**src/rtl/weight_ram_loader_pkg.sv**
```systemverilog
// Shared definitions for the weight RAM loader, the weight RAM and the
// dot-product unit: matrix geometry defaults, state encoding, clog2 helper.
package weight_ram_loader_pkg;

    // Default matrix geometry shared by the weight RAM and dot-product blocks.
    localparam int DEF_NROW     = 16;
    localparam int DEF_NCOL     = 16;
    localparam int DEF_BITWIDTH = 18;

    // Loader states; the encoding is exposed on the debug port.
    typedef enum logic [1:0] {
        ST_IDLE  = 2'd0,
        ST_FILL  = 2'd1,
        ST_WRITE = 2'd2,
        ST_DONE  = 2'd3
    } state_t;

    // Ceiling log2, never below 1 so a single-entry dimension still gets a bit.
    function automatic int clog2(input int value);
        int r;
        r = 0;
        while ((1 << r) < value) begin
            r = r + 1;
        end
        if (r == 0) begin
            r = 1;
        end
        return r;
    endfunction

endpackage

```
**src/rtl/weight_ram_loader_if.sv**
```systemverilog
// Weight stream and RAM column-write bus of the loader.
//
// Handshake: a weight word on dataIn is transferred on a rising clk edge
// exactly when dataValid && dataReady are both high in the cycle before that
// edge. The upstream must hold dataIn stable while dataValid is high and the
// word has not been transferred; dataReady never depends on dataValid.
// The write side has no back-pressure: wrAddress/wrColumn are meaningful only
// in a cycle where wrEnable is high.
interface weight_ram_loader_if
    import weight_ram_loader_pkg::*;
#(
    parameter int NROW          = DEF_NROW,
    parameter int BITWIDTH      = DEF_BITWIDTH,
    parameter int ADDR_BITWIDTH = clog2(DEF_NCOL)
);
    logic [BITWIDTH-1:0]      dataIn;
    logic                     dataValid;
    logic                     dataReady;
    logic                     wrEnable;
    logic [ADDR_BITWIDTH-1:0] wrAddress;
    logic [NROW*BITWIDTH-1:0] wrColumn;

    // Loader side: consumes the stream, drives the RAM write port.
    modport slave (
        input  dataIn,
        input  dataValid,
        output dataReady,
        output wrEnable,
        output wrAddress,
        output wrColumn
    );

    // Host side: produces the stream, observes the RAM write port.
    modport master (
        output dataIn,
        output dataValid,
        input  dataReady,
        input  wrEnable,
        input  wrAddress,
        input  wrColumn
    );
endinterface

```
**src/rtl/weight_column_packer.sv**
```systemverilog
// Packs NROW consecutive weight words into one column vector. Row i lands in
// bits [i*BITWIDTH +: BITWIDTH]; the row counter wraps to 0 after the last row
// so the next column starts at row 0 without an explicit clear.
module weight_column_packer
    import weight_ram_loader_pkg::*;
#(
    parameter int NROW         = DEF_NROW,
    parameter int BITWIDTH     = DEF_BITWIDTH,
    parameter int ROW_BITWIDTH = clog2(NROW)
) (
    input  logic                     clk,
    input  logic                     reset,
    input  logic                     clear,
    input  logic                     beat,
    input  logic [BITWIDTH-1:0]      data_in,
    output logic [NROW*BITWIDTH-1:0] column,
    output logic                     last,
    output logic [ROW_BITWIDTH-1:0]  row_cnt
);

    localparam logic [ROW_BITWIDTH-1:0] LAST_ROW = ROW_BITWIDTH'(NROW - 1);

    logic [ROW_BITWIDTH-1:0]  row_q, row_d;
    logic [NROW*BITWIDTH-1:0] column_q, column_d;

    assign last    = (row_q == LAST_ROW);
    assign column  = column_q;
    assign row_cnt = row_q;

    // Next row index and column contents: clear wins over an accepted beat.
    always_comb begin
        row_d    = row_q;
        column_d = column_q;
        if (clear) begin
            row_d    = '0;
            column_d = '0;
        end else if (beat) begin
            column_d[row_q*BITWIDTH +: BITWIDTH] = data_in;
            row_d = last ? '0 : row_q + ROW_BITWIDTH'(1);
        end
    end

    // Row counter and column register, synchronous reset.
    always_ff @(posedge clk) begin
        if (reset) begin
            row_q    <= '0;
            column_q <= '0;
        end else begin
            row_q    <= row_d;
            column_q <= column_d;
        end
    end

endmodule

```
**src/rtl/weight_ram_loader.sv**
```systemverilog
// Loads a full NROW x NCOL weight matrix into the column-addressed weight RAM.
// Words arrive column-major over a valid/ready stream; every NROW words are
// packed into a column and written with a one-cycle wrEnable strobe. All
// outputs are registered so they only move on posedge and stay stable across
// the negedge at which the RAM samples them.
module weight_ram_loader
    import weight_ram_loader_pkg::*;
#(
    parameter int NROW          = DEF_NROW,
    parameter int NCOL          = DEF_NCOL,
    parameter int BITWIDTH      = DEF_BITWIDTH,
    parameter int ADDR_BITWIDTH = clog2(NCOL),
    parameter int ROW_BITWIDTH  = clog2(NROW)
) (
    input  logic                     clk,
    input  logic                     reset,
    input  logic                     start,
    output logic                     busy,
    output logic                     done,
    output state_t                   dbg_state,
    output logic [ROW_BITWIDTH-1:0]  dbg_row_cnt,
    output logic [ADDR_BITWIDTH-1:0] dbg_col_cnt,
    weight_ram_loader_if.slave       bus
);

    localparam logic [ADDR_BITWIDTH-1:0] LAST_COL = ADDR_BITWIDTH'(NCOL - 1);

    state_t                   state_q, state_d;
    logic [ADDR_BITWIDTH-1:0] col_cnt_q, col_cnt_d;
    logic                     data_ready_q, data_ready_d;
    logic                     wr_enable_q, wr_enable_d;
    logic [ADDR_BITWIDTH-1:0] wr_address_q, wr_address_d;
    logic                     busy_q, busy_d;
    logic                     done_q, done_d;

    logic                     beat;
    logic                     clear;
    logic                     last_row;
    logic [NROW*BITWIDTH-1:0] wr_column;
    logic [ROW_BITWIDTH-1:0]  row_cnt;

    // dataReady is only ever high in FILL, so it alone qualifies a beat.
    assign beat = data_ready_q & bus.dataValid;

    weight_column_packer #(
        .NROW         (NROW),
        .BITWIDTH     (BITWIDTH),
        .ROW_BITWIDTH (ROW_BITWIDTH)
    ) u_packer (
        .clk     (clk),
        .reset   (reset),
        .clear   (clear),
        .beat    (beat),
        .data_in (bus.dataIn),
        .column  (wr_column),
        .last    (last_row),
        .row_cnt (row_cnt)
    );

    assign bus.dataReady = data_ready_q;
    assign bus.wrEnable  = wr_enable_q;
    assign bus.wrAddress = wr_address_q;
    assign bus.wrColumn  = wr_column;
    assign busy          = busy_q;
    assign done          = done_q;
    assign dbg_state     = state_q;
    assign dbg_row_cnt   = row_cnt;
    assign dbg_col_cnt   = col_cnt_q;

    // Next-state and next-output logic; each output is set for the state entered.
    always_comb begin
        state_d      = state_q;
        col_cnt_d    = col_cnt_q;
        data_ready_d = data_ready_q;
        wr_enable_d  = 1'b0;
        wr_address_d = wr_address_q;
        busy_d       = busy_q;
        done_d       = 1'b0;
        clear        = 1'b0;
        case (state_q)
            ST_IDLE: begin
                if (start) begin
                    state_d      = ST_FILL;
                    col_cnt_d    = '0;
                    data_ready_d = 1'b1;
                    busy_d       = 1'b1;
                    clear        = 1'b1;
                end
            end
            ST_FILL: begin
                if (beat && last_row) begin
                    state_d      = ST_WRITE;
                    data_ready_d = 1'b0;
                    wr_enable_d  = 1'b1;
                    wr_address_d = col_cnt_q;
                end
            end
            ST_WRITE: begin
                if (col_cnt_q == LAST_COL) begin
                    state_d = ST_DONE;
                    done_d  = 1'b1;
                end else begin
                    state_d      = ST_FILL;
                    col_cnt_d    = col_cnt_q + ADDR_BITWIDTH'(1);
                    data_ready_d = 1'b1;
                end
            end
            ST_DONE: begin
                state_d = ST_IDLE;
                busy_d  = 1'b0;
            end
            default: begin
                state_d      = ST_IDLE;
                data_ready_d = 1'b0;
                busy_d       = 1'b0;
            end
        endcase
    end

    // FSM and registered outputs; reset aborts any load without a write or done.
    always_ff @(posedge clk) begin
        if (reset) begin
            state_q      <= ST_IDLE;
            col_cnt_q    <= '0;
            data_ready_q <= 1'b0;
            wr_enable_q  <= 1'b0;
            wr_address_q <= '0;
            busy_q       <= 1'b0;
            done_q       <= 1'b0;
        end else begin
            state_q      <= state_d;
            col_cnt_q    <= col_cnt_d;
            data_ready_q <= data_ready_d;
            wr_enable_q  <= wr_enable_d;
            wr_address_q <= wr_address_d;
            busy_q       <= busy_d;
            done_q       <= done_d;
        end
    end

endmodule
```
**src/flat_wrapper.sv**
```systemverilog
// flat-port wrapper written by rule: the top's interface ports become plain ports
module weight_ram_loader_flat import weight_ram_loader_pkg::*;
#(
    parameter int NROW          = DEF_NROW,
    parameter int NCOL          = DEF_NCOL,
    parameter int BITWIDTH      = DEF_BITWIDTH,
    parameter int ADDR_BITWIDTH = clog2(NCOL),
    parameter int ROW_BITWIDTH  = clog2(NROW)
)
  (clk, reset, start, busy, done, dbg_state, dbg_row_cnt, dbg_col_cnt, bus_dataIn, bus_dataValid, bus_dataReady, bus_wrEnable, bus_wrAddress, bus_wrColumn);
  weight_ram_loader_if #(.NROW(NROW), .BITWIDTH(BITWIDTH), .ADDR_BITWIDTH(ADDR_BITWIDTH)) bus_i ();
  input  logic clk;
  input  logic reset;
  input  logic start;
  output logic busy;
  output logic done;
  output state_t dbg_state;
  output logic [ROW_BITWIDTH-1:0] dbg_row_cnt;
  output logic [ADDR_BITWIDTH-1:0] dbg_col_cnt;
  input wire logic [$bits(bus_i.dataIn)-1:0] bus_dataIn;
  input wire logic [$bits(bus_i.dataValid)-1:0] bus_dataValid;
  output wire logic [$bits(bus_i.dataReady)-1:0] bus_dataReady;
  output wire logic [$bits(bus_i.wrEnable)-1:0] bus_wrEnable;
  output wire logic [$bits(bus_i.wrAddress)-1:0] bus_wrAddress;
  output wire logic [$bits(bus_i.wrColumn)-1:0] bus_wrColumn;
  assign bus_i.dataIn = bus_dataIn;
  assign bus_i.dataValid = bus_dataValid;
  assign bus_dataReady = bus_i.dataReady;
  assign bus_wrEnable = bus_i.wrEnable;
  assign bus_wrAddress = bus_i.wrAddress;
  assign bus_wrColumn = bus_i.wrColumn;
  weight_ram_loader #(.NROW(NROW), .NCOL(NCOL), .BITWIDTH(BITWIDTH), .ADDR_BITWIDTH(ADDR_BITWIDTH), .ROW_BITWIDTH(ROW_BITWIDTH)) u_core (.clk(clk), .reset(reset), .start(start), .busy(busy), .done(done), .dbg_state(dbg_state), .dbg_row_cnt(dbg_row_cnt), .dbg_col_cnt(dbg_col_cnt), .bus(bus_i));
endmodule
```
**config.mk**
```make
export PLATFORM = ihp-sg13g2
export DESIGN_NAME = weight_ram_loader_flat
export DESIGN_NICKNAME = d
export VERILOG_FILES = /design/src/rtl/weight_ram_loader_pkg.sv /design/src/rtl/weight_ram_loader_if.sv /design/src/rtl/weight_column_packer.sv /design/src/rtl/weight_ram_loader.sv /design/src/flat_wrapper.sv
export SDC_FILE = /design/constraint.sdc
export NUM_CORES = 1
export LEC_CHECK = 0
export ABC_AREA = 1
export ABC_CLOCK_PERIOD_IN_PS = 1700
export BUFFER_PORTS_ARGS = -buffer_cell sg13g2_buf_2
export CAP_MARGIN = 20
export CORE_ASPECT_RATIO = 1.25
export CORE_MARGIN = 22
export CORE_UTILIZATION = 25
export CTS_CLUSTER_DIAMETER = 120
export CTS_CLUSTER_SIZE = 8
export DETAILED_ROUTE_END_ITERATION = 10
export HOLD_SLACK_MARGIN = 0.12
export SETUP_SLACK_MARGIN = 0.02
export SYNTH_ARGS = -nofsm -noshare
export SYNTH_HDL_FRONTEND = slang
export SYNTH_SLANG_ARGS = --single-unit
```
**constraint.sdc**
```tcl
create_clock -name clk -period 1.7 [get_ports clk]
set_clock_uncertainty 0.1 [all_clocks]
set_input_delay 0.255 -clock clk [delete_from_list [all_inputs] [get_ports clk]]
set_output_delay 0.255 -clock clk [all_outputs]
set_load 0.01 [all_outputs]
```
==> results of run 1 <==
metrics by stage:
step	instance area, um^2	hold WS (ns)	TNS, ns
floorplan	29000	0.190	0
global placement	34600	0.176	-3.34
detailed placement	34600	0.178	-5.80
CTS	37300	0.186	0
global route	39200	0.214	-3.36
finish	39200	0.186	-0.0296
layout by cell type, fill, tap and decap left out, types with 9 or more instances in the layout:
master / netlist / layout
a21oi_2: 6 / 36
inv_1: 72 / 61
dfrbpq_1: 306 / 303
o21ai_1: 128 / 128
buf_16: 0 / 60
a21oi_1: 298 / 268
buf_8: 20 / 106
buf_4: 28 / 52
nand2_2: 12 / 68
buf_1: 56 / 216
nand2_1: 357 / 301
nor2_1: 64 / 42
nor2_2: 7 / 29
nand3_1: 136 / 136
inv_4: 5 / 9
nand4_1: 74 / 74
buf_2: 43 / 380
tiehi: 1 / 306
dlygate4sd3_1: 0 / 16
inv_2: 6 / 14
worst max-delay path, stage by stage, from the launching register on:
cell	delay (ns)
dfrbpq_2	0.26
buf_1	0.11
nand2_2	0.07
nor2_2	0.11
nand2_2	0.08
nand2_2	0.06
nand3_1	0.13
buf_4	0.13
buf_1	0.08
nor2_2	0.07
buf_8	0.13
buf_16	0.09
nand4_1	0.10
a21oi_1	0.07
metal layers:
layer   routed length, um  track usage, %  up-vias
Metal5                  0               0        -
Metal4               1530          0.0124        0
Metal3              45500            15.0      256
Metal2              42300            18.1     6610
Metal1                  -               -     7545
logic make-up after synthesis:
logic type | after synthesis
buffers and inverters | 231
DFF | 306
other | 1
AOI/OAI and AO/OA | 437
xor gates and xnor gates | 2
and+or+nand+nor | 680
synth_stat cells (all sizes together), types with 5 or more instances:
| cell type | count |
|---|---|
| inv | 84 |
| nand2b | 5 |
| a21oi | 304 |
| nand3 | 136 |
| nand4 | 74 |
| buf | 147 |
| and2 | 5 |
| nor3 | 7 |
| nand2 | 369 |
| o21ai | 128 |
| dfrbpq | 306 |
| nor2b | 9 |
| nor2 | 71 |
report_power, final:
group,switching [mW],internal (mW)
Combinational,1.06,0.687
Sequential,0.0227,9.82
Clock,2.26,4.20
cell type report:
| cell class | instances | area [um^2] |
|---|---|---|
| Tie cell | 306 | 2220 |
| Clock inverter | 3 | 21.8 |
| Fill cell | 6846 | 67000 |
| Multi-Input combinational cell | 1119 | 10100 |
| Timing Repair Buffer | 782 | 9040 |
| Inverter | 84 | 564 |
| Clock buffer | 49 | 2220 |
| Sequential cell | 306 | 15000 |
sequential cells by signal (all words and copies together), names as in the netlist:
name,count
u_core.busy,1
u_core.u_packer.column,288
u_core.done,1
u_core.dbg_state,2
u_core.u_packer.row_cnt,4
u_core.bus.wrEnable,1
u_core.dbg_col_cnt,4
u_core.bus.dataReady,1
u_core.bus.wrAddress,4
repair_timing:
| action | 4_1_cts | 5_1_grt |
|---|---|---|
| hold buffers | 17 | 0 |
| setup buffers | 14 | 60 |
| gates resized for setup | 24 | 232 |
| hold endpoints to repair | 22 | 0 |
| pin swaps | 14 | 91 |
| endpoints found under the setup margin | 224 | 256 |
worst max-delay path by stage:
stage	to	slack, ns	startpoint	cells past startpoint
finish	u_core.u_packer.column[52]	-0.02	u_core.u_packer.row_cnt[0]	13
floorplan	u_core.u_packer.column[246]	0.21	u_core.u_packer.row_cnt[1]	12
detailed placement	u_core.u_packer.column[285]	-0.14	u_core.u_packer.row_cnt[0]	13
CTS	u_core.u_packer.column[26]	0.007	u_core.u_packer.row_cnt[0]	12
global route	u_core.u_packer.column[50]	-0.08	u_core.u_packer.row_cnt[0]	13
global placement	u_core.u_packer.column[170]	-0.12	u_core.u_packer.row_cnt[0]	11
==> results.md, run 1 <==
- Syn avg cell area: 16.2 um^2
- Sequential area share after synthesis: 55.9%
- Congestion Overflow GR: 0
- Clock latency on the worst-skew pair: 0.28 ns
- Hold_sp: u_core.bus.wrAddress[3]
- Final setup margin: -0.0177 ns
- HPWL after detailed placement: 72900 um
- Bufs on Longest Clock Path: 3
- Max-cap violations: 0
- Avg WL per Cell: 33.7 um
- Critical path peak fanout: 8
- Final WL: 89300 um
- Initial core utilization: 25.3%
- CTS tree: built
- Synth top area share: 55.9%
- Synth warnings: 1
- DR pass1 iterations: 5
- Max-slew violations: 0
- Compound-cell area share of the yosys netlist: 15.0%
- CTS clk-pin slew, worst paths: 0.03 ns
- Top cells by area, synth: dfrbpq_1, a21oi_1, nand2_1
- Largest family of logic cells by synthesized area: simple AND/OR/NAND/NOR gates
- Pre-CTS setup slack: -0.143 ns
- Core Region: 106000 um^2
- XOR/XNOR Fraction of Synth Area: 0.108%
- Crit path launch type: flop
- Critical R2R Launch: u_core.u_packer.row_cnt[0]
- Largest net degree at the start of global routing: 9
- Leakage: 4430 nW
- Die Span Y: 410 um
- Setup crit end kind: flop
- VDD IR-drop max: 24.0 mV
- H-tree levels: 3
- Diode count: 0
- Clock sink count: 306
- Root Buffer: buf_16
- Synth cell types: 33
- Syn Inst Count: 1657
- Layout area overhead: 46.1%
- Dpl cells: 2510
- Mapped Area: 26800 um^2
- RSZ-0062 raised after global routing: true
- Fraction of layout cells with a size suffix above 1: 29.3%
- DR iter-0 viols: 700
- Worst Path Required: 1.75 ns
- Type of the worst setup path: flop to flop
- Vias/cell: 5.44
- Final Hold Vio Count: 0
- Final core occ: 36.9%
- WP data arrival: 1.77 ns
- Portion of netlist area occupied by mux cells: 0%
- Die Area: 138000 um^2
- Simple-gate share of the synthesized area: 20.9%
- Power, Total: 18.1 mW
- Final std cells w/o fill: 2649
- Relative slew slack: 89.1%
- I/O Buffers: 327
- Clock buffer count from CTS: 48
- Final critical-path required period: 1.72 ns
- Finish-stage setup viols: 3
- DRC Markers: 0
- Top FF cell, synth: dfrbpq_1
- Die width: 337 um
- Status: finished with violations
- Hold WC Path Type: flop to flop
- Fmax: 582 MHz
- Worst-margin pin slew: 0.274 ns
- Vias: 14411
- Post-route clock period utilization: 101%
- Vias in the first global route: 14869
- Tapcells: 0
- Worst reg2reg setup slack: -0.02 ns
- Pwr dens: 461 nW/um^2
- Global placer's final weighted congestion: 0.551
- Yosys top cell by area: dfrbpq_1
- Initial antenna violation count: 0
- Hold depth: 2
- Row cnt: 96
- Failing checks: negative setup slack
- Worst r2r dst: u_core.u_packer.column[52]
- R2R cell count: 13
- Post-route ant nets: 0
- Global-route wire length before repair: 123000 um
- Nets: 2669
- Max-fanout violation count: 0
- Hold Crit Endpoint: u_core.bus.wrAddress[3]
- Top Ports: 328
- Synth Register Bits: 306
- Overall global routing resource usage: 8.20%
(Power assumes the default switching activity.)
==> run 2: changes to the inputs <==
==> constraint.sdc (replaced) <==
create_clock -name clk -period 1.7 [get_ports clk]
set_clock_uncertainty 0.1 [all_clocks]
set_input_delay 0.17 -clock clk [delete_from_list [all_inputs] [get_ports clk]]
set_output_delay 0.17 -clock clk [all_outputs]
set_load 0.01 [all_outputs]
==> results.md, run 2 (synthesis gave the netlist of run 1 again) <==
- Avg WL per Cell: 33.5 um (-0.70%)
- Post-route clock period utilization: 102% (+1.4 points)
- Layout area overhead: 47.0%
- I/O Buffers: 327 (unchanged)
- Global-route wire length before repair: 122000 um (-0.90%)
- Worst Path Required: 1.76 ns (about the same)
- Initial core utilization: 25.3% (unchanged)
- Die Span Y: 410 um (unchanged)
- R2R cell count: 11 (-2)
- Max reg flops: 288 (unchanged)
- Clock latency on the worst-skew pair: 0.28 ns (about the same)
- Hold WS: 0.165 ns (-0.0207 ns)
- Vias in the first global route: 14816 (-0.36%)
- Worst-margin pin slew: 0.336 ns (+0.0619 ns)
- Bufs on Longest Clock Path: 3 (unchanged)
- Critical path, cell by cell: buf_8 -> nor2_2 -> nand2_2 -> buf_8 -> buf_8 -> nand3b_1 -> nor2_2 -> buf_8 -> nand4_1 -> buf_4 -> a21oi_2
- CTS clk-pin slew, worst paths: 0.03 ns (about the same)
- Fraction of layout cells with a size suffix above 1: 29.8% (+0.47 points)
- Die width: 337 um (unchanged)
- Fin area: 39400 um^2 (+0.58%)
- Critical path peak fanout: 7 (-1)
- Uppermost layer routed: Metal5
- Tapcells: 0 (unchanged)
- DR iter-0 viols: 650 (-7.1%)
- Finish-stage setup viols: 11 (+8)
- Post-route ant nets: 0 (unchanged)
- Die Area: 138000 um^2 (unchanged)
- Most frequent cells in the layout: buf_2, tiehi, nand2_1, dfrbpq_1, a21oi_1
- Clock sink count: 306 (unchanged)
- WP data arrival: 1.80 ns (+0.03 ns)
- Max-cap violations: 0 (unchanged)
- Dpl cells: 2518 (+0.32%)
- Nets: 2657 (-0.45%)
- Hold WC Path Type: primary input to flop
- Congestion Overflow GR: 0 (unchanged)
- Vias/cell: 5.45 (+0.20%)
- Clock buffer count from CTS: 48 (unchanged)
- Overall global routing resource usage: 8.14% (-0.069 points)
- Leakage: 4430 nW (about the same)
- Final std cells w/o fill: 2637 (-0.45%)
- Type of the worst setup path: flop to flop
- Initial antenna violation count: 0 (unchanged)
- Failing checks: negative setup slack
- Most common cell after layout, fill and taps aside: buf_2
- RSZ-0062 raised after global routing: true
- Top cell by count, worst path: buf_8
- CP max stage delay: 0.23 ns (-0.03 ns)
- Final critical-path required period: 1.74 ns (+0.0243 ns)
- Hold Crit Endpoint: u_core.u_packer.column[0]
- Slowest CP cell: nand4_1
- Final setup margin: -0.0419 ns (-0.0243 ns)
- Status: finished with violations
- Root Buffer: buf_16
- VDD IR-drop max: 15.5 mV (-35%)
- DR pass1 iterations: 4 (-1)
- Critical R2R Launch: u_core.u_packer.row_cnt[0]
- Area post-placement: 34700 um^2 (+0.28%)
- Pwr dens: 461 nW/um^2 (about the same)
- Worst r2r dst: u_core.u_packer.column[286]
- Worst reg2reg setup slack: -0.04 ns (-0.02 ns)
- Setup crit end kind: flop
- CTS tree: built
- Diode count: 0 (unchanged)
- H-tree levels: 3 (unchanged)
- Pre-CTS setup slack: -0.0914 ns (+0.0516 ns)
- Routed length on Metal3: 45600 um (+0.25%)
- Hold depth: 3 (+1)
- Max-slew violations: 0 (unchanged)
- Core Region: 106000 um^2 (unchanged)
- Top Ports: 328 (unchanged)
- Wl on Metal2: 41000 um (-3.0%)
- DR WL Metal4: 1650 um (+7.6%)
- DRC Markers: 0 (unchanged)
- Final WL: 88300 um (-1.1%)
- Max-fanout violation count: 0 (unchanged)
- Largest net degree at the start of global routing: 9 (unchanged)
- Global placer's final weighted congestion: 0.550 (about the same)
- Final Hold Vio Count: 0 (unchanged)
- Hold_sp: bus_dataIn[0]
- HPWL after detailed placement: 72500 um (-0.60%)
- Fmax: 574 MHz (-1.4%)
- Vias: 14375 (-0.25%)
- Relative slew slack: 86.6% (-2.5 points)
- Row cnt: 96 (unchanged)
- Crit path launch type: flop
-- run 2: cell count changes in the layout (fill, tap and decap cells not counted), sizes merged --
cell and change:
buf -13, dlygate4sd2 -1, dlygate4sd3 +3, inv -1
-- run 2: layout make-up --
cell class                 count  area [um^2]
clock buffer                  50         2250
clock inverter                 2         12.7
fill                        6837        66800
inverter                      84          593
multi-input combinational   1119        10100
sequential                   306        15000
tie                          306         2220
timing repair buffer         770         9230
-- run 2: critical path, delay by kind of cell (launching register included) --
| family | cells | cell delay (ns) |
|---|---|---|
| AND/OR/NAND/NOR | 5 | 0.72 |
| AO/OA/AOI/OAI | 1 | 0.06 |
| buffers and inverters | 5 | 0.54 |
| flip-flops | 1 | 0.21 |
-- run 2: worst max path at each step --
| stage | from | end | slack (ns) |
|---|---|---|---|
| 2_1_floorplan | u_core.u_packer.row_cnt[1] | u_core.u_packer.column[246] | 0.21 |
| 3_3_place_gp | u_core.u_packer.row_cnt[1] | u_core.u_packer.column[170] | -0.06 |
| 6_report | u_core.u_packer.row_cnt[0] | u_core.u_packer.column[286] | -0.04 |
| 5_1_grt | u_core.u_packer.row_cnt[0] | u_core.u_packer.column[22] | -0.1 |
| 3_5_place_dp | u_core.u_packer.row_cnt[1] | u_core.u_packer.column[42] | -0.09 |
| 4_1_cts | u_core.u_packer.row_cnt[0] | u_core.u_packer.column[30] | 0.03 |
-- run 2: timing repair --
action | CTS | global route
setup buffers | 1 | 49
hold endpoints to repair | 31 | 0
setup endpoints to repair | 59 | 251
pin swaps | 6 | 88
hold buffers | 19 | 0
resized for setup | 18 | 269
-- run 2: stage by stage --
step	TNS (ns)	power (mW)	util, %
finish	-0.181	18.2	37.1
CTS	0	18.0	35.1
global route	-4.78	18.6	37.1
floorplan	0	10.6	-
detailed placement	-0.561	11.4	32.7
global placement	-0.217	11.4	32.7
-- run 2: where the power goes --
part           internal, mW  total, mW  switching [mW]
clock network          4.24       6.52            2.28
registers              9.82       9.84          0.0206
logic                 0.747       1.81            1.06
total                  14.8       18.2            3.36
-- run 2: per-layer routing --
metal	global-route usage, %	vias to the layer above
Metal3	15.2	265
Metal4	0.0248	2
Metal5	0	-
Metal2	17.5	6579
Metal1	-	7529
==> run 3: changes to the inputs <==
--- a/config.mk
+++ b/config.mk
@@ -6,7 +6,7 @@
 export NUM_CORES = 1
 export LEC_CHECK = 0
 export ABC_AREA = 1
-export ABC_CLOCK_PERIOD_IN_PS = 1700
+export ABC_CLOCK_PERIOD_IN_PS = 1900
 export BUFFER_PORTS_ARGS = -buffer_cell sg13g2_buf_2
 export CAP_MARGIN = 20
 export CORE_ASPECT_RATIO = 1.25
==> constraint.sdc (replaced) <==
create_clock -name clk -period 1.9 [get_ports clk]
set_clock_uncertainty 0.1 [all_clocks]
set_input_delay 0.19 -clock clk [delete_from_list [all_inputs] [get_ports clk]]
set_output_delay 0.19 -clock clk [all_outputs]
set_load 0.01 [all_outputs]
==> results.md, run 3 (synthesis gave the netlist of run 1 again) <==
- Worst reg2reg setup slack: 0.13 ns (+0.17 ns)
- Max-cap violations: 0 (unchanged)
- Int Power: 12.9 mW (-13%)
- Pwr dens: 443 nW/um^2 (-3.9%)
- Comb power frac: 7.4% (-2.5 points)
- Power, Total: 15.8 mW (-13%)
- Core Region: 106000 um^2 (unchanged)
- Crit path launch type: flop
- VDD IR-drop max: 16.0 mV (+3.0%)
- Relative slew slack: 85.1% (-1.5 points)
- Sequential share of power: 55.9% (+1.7 points)
- Storage cell area: 15000 um^2 (unchanged)
- I/O Buffers: 327 (unchanged)
- # fillers: 7017 (+2.6%)
- Final critical-path required period: 1.77 ns (+0.0305 ns)
- Clock latency on the worst-skew pair: 0.28 ns (about the same)
- Global-route wire length before repair: 120000 um (-1.2%)
- Root Buffer: buf_16
- Crit. Startpoint: u_core.u_packer.row_cnt[0]
- Setup crit end kind: flop
- Type of the worst setup path: flop to flop
- Status: finished clean
- Worst Path Required: 1.94 ns (+0.18 ns)
- Largest net degree at the start of global routing: 9 (unchanged)
- Clock buffer count from CTS: 48 (unchanged)
- Critical R2R Launch: u_core.u_packer.row_cnt[0]
- CTS clk-pin slew, worst paths: 0.03 ns (about the same)
- Max-fanout violation count: 0 (unchanged)
- Worst-margin pin slew: 0.372 ns (+0.0367 ns)
- Final Hold Vio Count: 0 (unchanged)
- Diode count: 0 (unchanged)
- WP data arrival: 1.82 ns (+0.02 ns)
- H-tree levels: 3 (unchanged)
- Die Span Y: 410 um (unchanged)
- Max reg flops: 288 (unchanged)
- Sw Ratio: 18.3% (-0.18 points)
- Die Area: 138000 um^2 (unchanged)
- Overall global routing resource usage: 8.10% (-0.040 points)
- Clock sink count: 306 (unchanged)
- Congestion Overflow GR: 0 (unchanged)
- Net Sw Power: 2.88 mW (-14%)
- Die width: 337 um (unchanged)
- Row cnt: 96 (unchanged)
- Post-route ant nets: 0 (unchanged)
- Critical path peak fanout: 8 (+1)
- Max-slew violations: 0 (unchanged)
- Final WL: 87200 um (-1.2%)
- CTS tree: built
- Most common cell after layout, fill and taps aside: buf_2
- RSZ-0062 raised after global routing: true
- Avg WL per Cell: 34.8 um (+4.0%)
- Initial antenna violation count: 0 (unchanged)
- Final std cells w/o fill: 2505 (-5.0%)
- Most frequent cells in the layout: buf_2, nand2_1, tiehi, dfrbpq_1, a21oi_1
- Post-route clock period utilization: 93.3% (-9.2 points)
- DR iter-0 viols: 620 (-4.6%)
- Area of the multi-input gates: 9700 um^2 (-4.3%)
- Layout area overhead: 32.6%
- DRC Markers: 0 (unchanged)
- Worst setup path endpoint: u_core.u_packer.column[277]
- Fraction of layout cells with a size suffix above 1: 21.3% (-8.5 points)
- Global placer's final weighted congestion: 0.555 (+0.80%)
- Dpl cells: 2426 (-3.7%)
- Vias: 13996 (-2.6%)
- R2R cell count: 11 (unchanged)
- Leakage: 4570 nW (+3.3%)
- Clock power frac: 36.7% (+0.8 points)
- Initial core utilization: 25.3% (unchanged)
- DR pass1 iterations: 4 (unchanged)
- Nets: 2525 (-5.0%)
- Top Ports: 328 (unchanged)
- HPWL after detailed placement: 72300 um (-0.25%)
- Fmax: 564 MHz (-1.7%)
- Tapcells: 0 (unchanged)
- Bufs on Longest Clock Path: 3 (unchanged)
- Hold WC Path Type: primary input to flop
- Finish-stage setup viols: 0 (-11)
- Vias/cell: 5.59 (+2.5%)
- Worst r2r dst: u_core.u_packer.column[277]
- Vias in the first global route: 14272 (-3.7%)
run 3: cell types whose count changed in the layout (fill, tap and decap cells not counted), moves of 9 or more:
cell,change
a21oi_2,-33
nand2_1,+49
inv_1,+9
nand2_2,-49
a21oi_1,+33
buf_16,-18
buf_8,-91
nor2_2,-15
nor2_1,+15
buf_4,-28
run 3: worst min-delay path by stage:
stage	cells past startpoint	start	to
detailed placement	2	u_core.bus.wrAddress[2]	u_core.bus.wrAddress[2]
CTS	3	bus_dataIn[0]	u_core.u_packer.column[162]
finish	3	bus_dataIn[0]	u_core.u_packer.column[162]
floorplan	2	u_core.u_packer.column[241]	u_core.u_packer.column[241]
global route	3	bus_dataIn[0]	u_core.u_packer.column[162]
global placement	2	u_core.bus.wrAddress[3]	u_core.bus.wrAddress[3]
run 3: per-stage QoR:
step | hold slack (ns) | setup WS, ns | utilization [%] | TNS, ns | cell area, um^2
floorplan | 0.190 | 0.411 | - | 0 | 29000
global route | 0.178 | -0.00124 | 33.5 | -0.00124 | 35600
CTS | 0.179 | 0.0204 | 33.3 | 0 | 35400
global placement | 0.176 | -0.0617 | 30.9 | -0.146 | 32800
finish | 0.166 | 0.128 | 33.5 | 0 | 35600
detailed placement | 0.181 | -0.120 | 30.9 | -0.313 | 32800
run 3: what timing repair did:
action / 4_1_cts / 5_1_grt
pin swaps: 1 / 6
hold buffers: 19 / 0
hold endpoints to repair: 31 / 0
resized for setup: 5 / 27
setup buffers: 0 / 8
endpoints found under the setup margin: 11 / 218
run 3: metal layers:
metal   routed length, um  vias to the layer above  share of wire [%]  GRT usage [%]
Metal5                134                        -               0.15              0
Metal4               1950                        8                2.2          0.102
Metal3              45800                      269                 52           15.0
Metal2              39300                     6468                 45           17.4
Metal1                  -                     7251                  -              -
run 3: layout make-up:
type                    instances  share of cell area [%]
flip-flops and latches        306                    42.1
multi-input cells            1119                    27.3
repair buffers                638                    16.6
clock buffers                  49                    6.25
tie cells                     306                    6.24
inverters                      84                    1.43
clock inverters                 3                  0.0612
run 3: worst max-delay path: stages, from the launching register on:
cell and delay, ns:
dfrbpq_2 0.24, buf_1 0.10, nand2_2 0.06, nor2_2 0.11, buf_1 0.09, nor2_1 0.03, nand3b_1 0.18, nor2_1 0.16
buf_8 0.13, nand4_1 0.24, buf_2 0.15, a21oi_1 0.07
run 3: power groups by stage:
stage | sequential, mW | combinational [mW] | clock, mW
global placement | 8.88 | 1.09 | 0
detailed placement | 8.88 | 1.10 | 0
finish | 8.81 | 1.17 | 5.78
global route | 8.81 | 1.28 | 6.06
floorplan | 8.88 | 0.618 | 0
CTS | 8.81 | 1.13 | 5.82
